## src/rtl/pe_acc.sv

```systemverilog
// Output accumulator behind one PE cell: sums k_len products with saturation and
// returns the result over a valid/ready handshake.
module pe_acc #(
    parameter int unsigned ACC_W = 32,
    parameter int unsigned K_W   = 8
) (
    input  logic             clk,
    input  logic             rst,
    input  logic             start,
    input  logic [K_W-1:0]   k_len,
    input  logic             c1_vld,
    input  logic [15:0]      c1_data,
    output logic             acc_vld,
    output logic [ACC_W-1:0] acc_data,
    output logic             acc_sat,
    input  logic             acc_rdy,
    output logic             busy,
    output logic             err
);

    typedef enum logic [1:0] {IDLE, ACC, HOLD} state_t;

    state_t             state_q, state_d;
    logic               busy_q;
    logic [ACC_W-1:0]   sum_q, sum_d;
    logic               sat_q, sat_d;
    logic [K_W-1:0]     cnt_q, cnt_d;
    logic [ACC_W-1:0]   res_q, res_d;
    logic               rsat_q, rsat_d;
    logic               err_q, err_d;
    logic [ACC_W:0]     sum_ext;
    logic               last_prod;

    assign last_prod = c1_vld && (cnt_q == K_W'(1));

    always_ff @(posedge clk or posedge rst) begin
        if (rst) begin
            state_q <= IDLE;
            busy_q  <= 1'b0;
        end else begin
            state_q <= state_d;
            busy_q  <= (state_d != IDLE);
        end
    end

    always_comb begin
        state_d = state_q;
        unique case (state_q)
            IDLE: if (start && (k_len != '0)) state_d = ACC;
            ACC:  if (last_prod)              state_d = HOLD;
            HOLD: if (acc_rdy)                state_d = IDLE;
            default:                          state_d = IDLE;
        endcase
    end

    // One extra carry bit detects overflow of the running sum.
    always_comb begin
        sum_d   = sum_q;
        sat_d   = sat_q;
        cnt_d   = cnt_q;
        res_d   = res_q;
        rsat_d  = rsat_q;
        err_d   = 1'b0;
        sum_ext = {1'b0, sum_q} + (ACC_W+1)'(c1_data);
        unique case (state_q)
            IDLE: begin
                err_d = c1_vld || (start && (k_len == '0));
                if (start && (k_len != '0)) begin
                    sum_d = '0;
                    sat_d = 1'b0;
                    cnt_d = k_len;
                end
            end
            ACC: begin
                err_d = start;
                if (c1_vld) begin
                    if (sat_q || sum_ext[ACC_W]) begin
                        sum_d = '1;
                        sat_d = 1'b1;
                    end else begin
                        sum_d = sum_ext[ACC_W-1:0];
                    end
                    cnt_d = cnt_q - K_W'(1);
                    if (last_prod) begin
                        res_d  = sum_d;
                        rsat_d = sat_d;
                    end
                end
            end
            HOLD: err_d = start || c1_vld;
            default: err_d = 1'b0;
        endcase
    end

    always_ff @(posedge clk or posedge rst) begin
        if (rst) begin
            sum_q  <= '0;
            sat_q  <= 1'b0;
            cnt_q  <= '0;
            res_q  <= '0;
            rsat_q <= 1'b0;
            err_q  <= 1'b0;
        end else begin
            sum_q  <= sum_d;
            sat_q  <= sat_d;
            cnt_q  <= cnt_d;
            res_q  <= res_d;
            rsat_q <= rsat_d;
            err_q  <= err_d;
        end
    end

    always_comb begin
        acc_vld  = (state_q == HOLD);
        acc_data = res_q;
        acc_sat  = rsat_q;
        busy     = busy_q;
        err      = err_q;
    end

endmodule

```

## config.mk

```make
export PLATFORM = ihp-sg13g2
export DESIGN_NAME = pe_acc
export DESIGN_NICKNAME = d
export VERILOG_FILES = /design/src/rtl/pe_acc.sv
export SDC_FILE = /design/constraint.sdc
export NUM_CORES = 1
export LEC_CHECK = 0
export ABC_CLOCK_PERIOD_IN_PS = 2200
export BUFFER_PORTS_ARGS = -buffer_cell sg13g2_buf_4
export CORE_ASPECT_RATIO = 1.75
export CORE_MARGIN = 30
export CORE_UTILIZATION = 59
export DETAILED_ROUTE_END_ITERATION = 12
export GPL_TIMING_DRIVEN = 1
export PLACE_DENSITY = 0.87
export SLEW_MARGIN = 20
export SYNTH_ARGS = -nofsm -noshare
export SYNTH_HDL_FRONTEND = slang
export SYNTH_SLANG_ARGS = --single-unit
```

## constraint.sdc

```tcl
create_clock -name clk -period 2.2 [get_ports clk]
set_input_delay 0.11 -clock clk [delete_from_list [all_inputs] [get_ports clk]]
set_output_delay 0.11 -clock clk [all_outputs]
set_load 0.005 [all_outputs]
```

Yosys cells after proc, flatten, opt, wreduce, memory -nomap -nowiden. Cells that the tools add are included.

Word-level logic and storage cells: 44. Memory bits (read-only): 0. Bits in writable memories: 0. Bits in latches: 0. Memories kept: 0. Flip-flop bits (word level): 78. Input port bits: 29.

Order comparisons: 0. Bitwise gates (word level): 0. Multiply operators: 0. Multiplexer cells: 16. Eq/ne operators: 5. Reductions and logical operators: 13. Divide/modulo/power cells: 0. Add/subtract/negate cells: 2. Shifts and indexed selects: 0.

Operator list (count): 32-bit 2-to-1 mux (3); 32-bit one-hot mux with 2 select lines (1); 32-bit by 16-bit adder with 33-bit output (1); 8-bit 2-to-1 mux (2); 8-bit one-hot mux with 2 select lines (1); 8-bit by 1-bit == test with 1-bit output (second input constant) (1); 8-bit zero test (1); 8-bit nonzero test (1); 8-bit by 1-bit subtractor with 8-bit output (second input constant) (1); 2-bit 2-to-1 mux (3); 2-bit one-hot mux with 3 select lines (1); 3-bit AND reduction (2); 2-bit != test (second input constant) (2); 2-bit nonzero test (2); 1-bit logical AND (3); 1-bit logical OR (3); 1-bit 2-to-1 mux (3); 1-bit one-hot mux with 3 select lines (1); 2-bit by 1-bit == test with 1-bit output (second input constant) (1); 2-bit == test (second input constant) (1); 2-bit zero test (1); 1-bit one-hot mux with 2 select lines (1).

Longest topological paths before layout.
Word-level depth: 5. Gate-level depth with buffers: 13.

Worst setup path before layout. OpenSTA, ideal clock, no wires.

Kind: register to register. Start: register sum_q[7]. End: register sum_q[28]. Library setup time: 138 ps. Data arrival time: 1667 ps. Path slack: 395 ps. Cell stages (with the launch flop): 12. Path buffers: 3. Cells stage by stage: dfrbpq_1 buf_16 xnor2_1 or3_1 nor2_2 a221oi_1 buf_4 a221oi_1 buf_8 nand4_1 a21o_1 a221oi_1.

Word-level cells in the longest chain between the ends: 5.

RTL lines: from (decl) (line 25) `logic [ACC_W-1:0] sum_q, sum_d;`; from (signal assigned) (line 104) `sum_q <= sum_d;`; 32-bit by 16-bit adder with 33-bit output * (line 64) `sum_ext = {1'b0, sum_q} + (ACC_W+1)'(c1_data);`; 1-bit logical OR (line 77) `if (sat_q || sum_ext[ACC_W]) begin`; 32-bit 2-to-1 mux * (line 77); 32-bit 2-to-1 mux * (line 76) `if (c1_vld) begin`; 32-bit one-hot mux with 2 select lines * (line 65) `unique case (state_q)`.

Every way passes the cells marked *; elsewhere a longest branch is shown, timed or not. The select of a mux whose other input is x is not followed. A chain may end at the register's enable or synchronous reset.

Final worst setup path.
Start: register sum_q[4]. End: register sum_q[28].

Same word-level chain as after synthesis.

==> summary.txt <==
Status: complete, but fails checks
Failing checks: fanout limit
Synth Flop Type: dfrbpq_1
Fin crit share: 94.84%
Design Area, Final: 10,790 sq um
DRT Metal2 WL: 10,620 microns
Setup violators final: 0
Power, Total: 6.840 mW
Top sig layer: Metal5
Pwr/cell area: 633.7 nW/um^2
Top-area cell type share of the netlist area: 42.12%
GRT Total Usage: 7.964%
Switching part of the total: 29.86%
Syn_area_per_cell: 14.83 sq um
TritonCTS clock tree: done
Sw Pwr: 2.043 mW
Crit Reg-Reg Startpoint: sum_q[4]
Antenna cells: 0
Global-route congestion overflow total: 0
Simple-gate share of the synthesized area: 20.02%
Cts bufs inserted: 17
Post-synthesis compound-gate area fraction: 22.33%
Sequential share of power: 43.9%
Largest area contributor in the netlist: dfrbpq_1
Max-fanout violation count: 1
Die Height: 224.1 microns
Final max-slew violation count: 0
Initial core utilization: 59.95%
Crit path capture type: flop
Mux share of post-synthesis cell area: 0.4000%
Site row count: 43
Setup Skew: 0.01255 ns
Combinational family with the most area after synthesis: compound AO/OA/AOI/OAI gates
Clock sinks: 78
Share of layout cells above drive strength 1: 12.89%
Clock network power share: 22.5%
Reg2Reg Setup Slack: 0.11 ns
Htree depth: 4
Clock tree buffer depth: 2
Min cycle time layout: 2.086 ns
Dpl hpwl: 15,760 microns
Core footprint: 15,140 sq um
Worst Tran Pin Value: 0.5270 ns
# resized after CTS: 0
Worst rel slew slack: 78.98%
FF-to-FF End: sum_q[28]
Logic pwr share: 33.6%
DR iter-0 viols: 497
CP startpoint: sum_q[4]
Post-Synthesis Cells: 612
Worst EP required: 2.34 ns
R2R cell count: 10
Worst-Skew Late Latency: 0.30 ns
Worst Setup Start Kind: flop
Sequential cell area fraction in the yosys report: 42.12%
TAP cells: 0
Most instantiated library cell after synthesis: dfrbpq_1
Area grow syn2layout: 18.96%
Crit path capture: sum_q[28]
Cell internal pwr: 4.797 mW
Pin count of the biggest net entering global routing: 17
Min-Delay Path Class: in -> reg
Leak: 349.6 nW
Antenna Nets Post-Route: 0
Synth Warn #: 1
CP max FO: 8
XOR/XNOR Fraction of Synth Area: 6.239%
Seq cells post-synth: 78
Cell Area, Synth: 9074 sq um
DR WL Metal4: 1930 microns
Area contributors post-synth: dfrbpq_1 42%, a221oi_1 7.0%, o21ai_1 6.0%
Vias in the first global route: 4,757
Clk slew on worst S/H paths: 0.03 ns
Netlist cell types: 37
Via count: 5,039
Metal3 wire length: 7492 microns
Worst EP arrival: 2.23 ns
Die W: 153.7 microns
Max Fclk: 0.4793 GHz
Remaining DRCs: 0
Clk root buf: buf_8
Area after DPL: 9963 sq um
Die ar.: 34,450 sq um
WL/cell: 28.10 microns
DRT Pass-1 Iters: 4
Initial antenna violation count: 0
Max cap viols: 0
Final Wtd Congestion: 0.5407
Post-synth top cells: 78 x dfrbpq_1, 60 x o21ai_1, 59 x inv_1, 58 x nor2_1, 44 x a221oi_1
Drt via density: 7.057
VDD IR max: 9.910 mV
Syn_nets: 641
Hold Fails Final Rpt: 0
Final core utilization: 71.31%
First-pass GRT wire length: 31,550 microns
Port bufs: 64
WL final: 20,070 microns
Ports: 65
Final net count: 743
WS Path Type: reg -> reg
-- power by group through the flow --
| stage | registers, mW | clock network [mW] | logic, mW |
|---|---|---|---|
| 2_1_floorplan | 2.89 | 0 | 1.70 |
| 3_3_place_gp | 2.98 | 0 | 2.17 |
| 3_5_place_dp | 3.01 | 0 | 2.23 |
| 4_1_cts | 3.00 | 1.56 | 2.26 |
| 5_1_grt | 3.05 | 1.62 | 2.54 |
| 6_report | 3.00 | 1.54 | 2.30 |
-- state kept, by name (all words and copies together), names as in the netlist --
signal,flops
sum_q,32
cnt_q,8
acc_data,32
sat_q,1
state_q,2
acc_sat,1
err,1
busy,1
-- logic make-up (layout without fill, tap and decap cells) --
group / count (synthesis) / in the layout
buf+inv: 107 / 209
xor+xnor: 39 / 39
flops: 78 / 78
simple gates: 203 / 203
mux: 2 / 2
compound gates: 183 / 183
-- critical path, stage by stage (launching register included) --
cell and delay (ns):
dfrbpq_1 0.25, and3_1 0.15, o21ai_1 0.09, a21oi_2 0.18
a221oi_1 0.23, a221oi_1 0.21, buf_1 0.16, buf_1 0.15
nand4_1 0.21, a21o_1 0.16, a221oi_1 0.13
-- layout make-up --
| type | instances | area (sq um) |
|---|---|---|
| clock inverter | 2 | 10.89 |
| sequential | 78 | 3821 |
| inverter | 60 | 328.4 |
| timing repair buffer | 130 | 1439 |
| multi-input combinational | 427 | 4445 |
| fill | 707 | 4342 |
| clock buffer | 17 | 749.3 |
-- cell usage in the layout, fill, tap and decap left out, drive strengths merged --
cell type      n
buf          145
nand2b         8
or4            2
nand2         32
nor2b          4
a21o          22
and3           8
a22oi         23
nor3          22
mux2           2
or3            3
or2            4
dlygate4sd3    2
a21oi         34
nor4          11
inv           62
and4           4
nand3b         2
and2          24
nor2          59
o21ai         60
nand4         12
xnor2         34
a221oi        44
xor2           5
nand3          8
dfrbpq        78
-- repair_timing --
item / 4_1_cts / 5_1_grt
hold buffers: 2 / 0
setup buffers: 0 / 5
hold endpoints to repair: 2 / 0
endpoints found under the setup margin: 0 / 10
-- worst min path at each step --
| stage | from | endpoint | slack, ns | cells past startpoint |
|---|---|---|---|---|
| global route | k_len[2] | cnt_q[2] | 0.003 | 3 |
| floorplan | k_len[0] | cnt_q[0] | 0.21 | 2 |
| CTS | k_len[3] | cnt_q[3] | 0.008 | 3 |
| global placement | acc_data[19] | acc_data[19] | 0.27 | 2 |
| finish | k_len[2] | cnt_q[2] | 0.03 | 3 |
| detailed placement | acc_data[19] | acc_data[19] | 0.28 | 2 |
-- metal layers --
layer | vias up | global-route usage (%)
Metal4 | 6 | 0.5464
Metal2 | 2276 | 22.70
Metal1 | 2427 | -
Metal3 | 330 | 10.11
Metal5 | - | 0
-- per-stage QoR --
step	hold WS, ns	worst slack, ns	cells	setup TNS (ns)
6_report	0.02752	0.1136	714	0
2_1_floorplan	0.2122	0.3952	612	0
5_1_grt	0.003408	-0.01818	714	-0.01818
3_5_place_dp	0.2802	0.1355	688	0
3_3_place_gp	0.2750	0.2283	688	0
4_1_cts	0.008217	0.1202	709	0
Power figures use the tool's default switching activity.
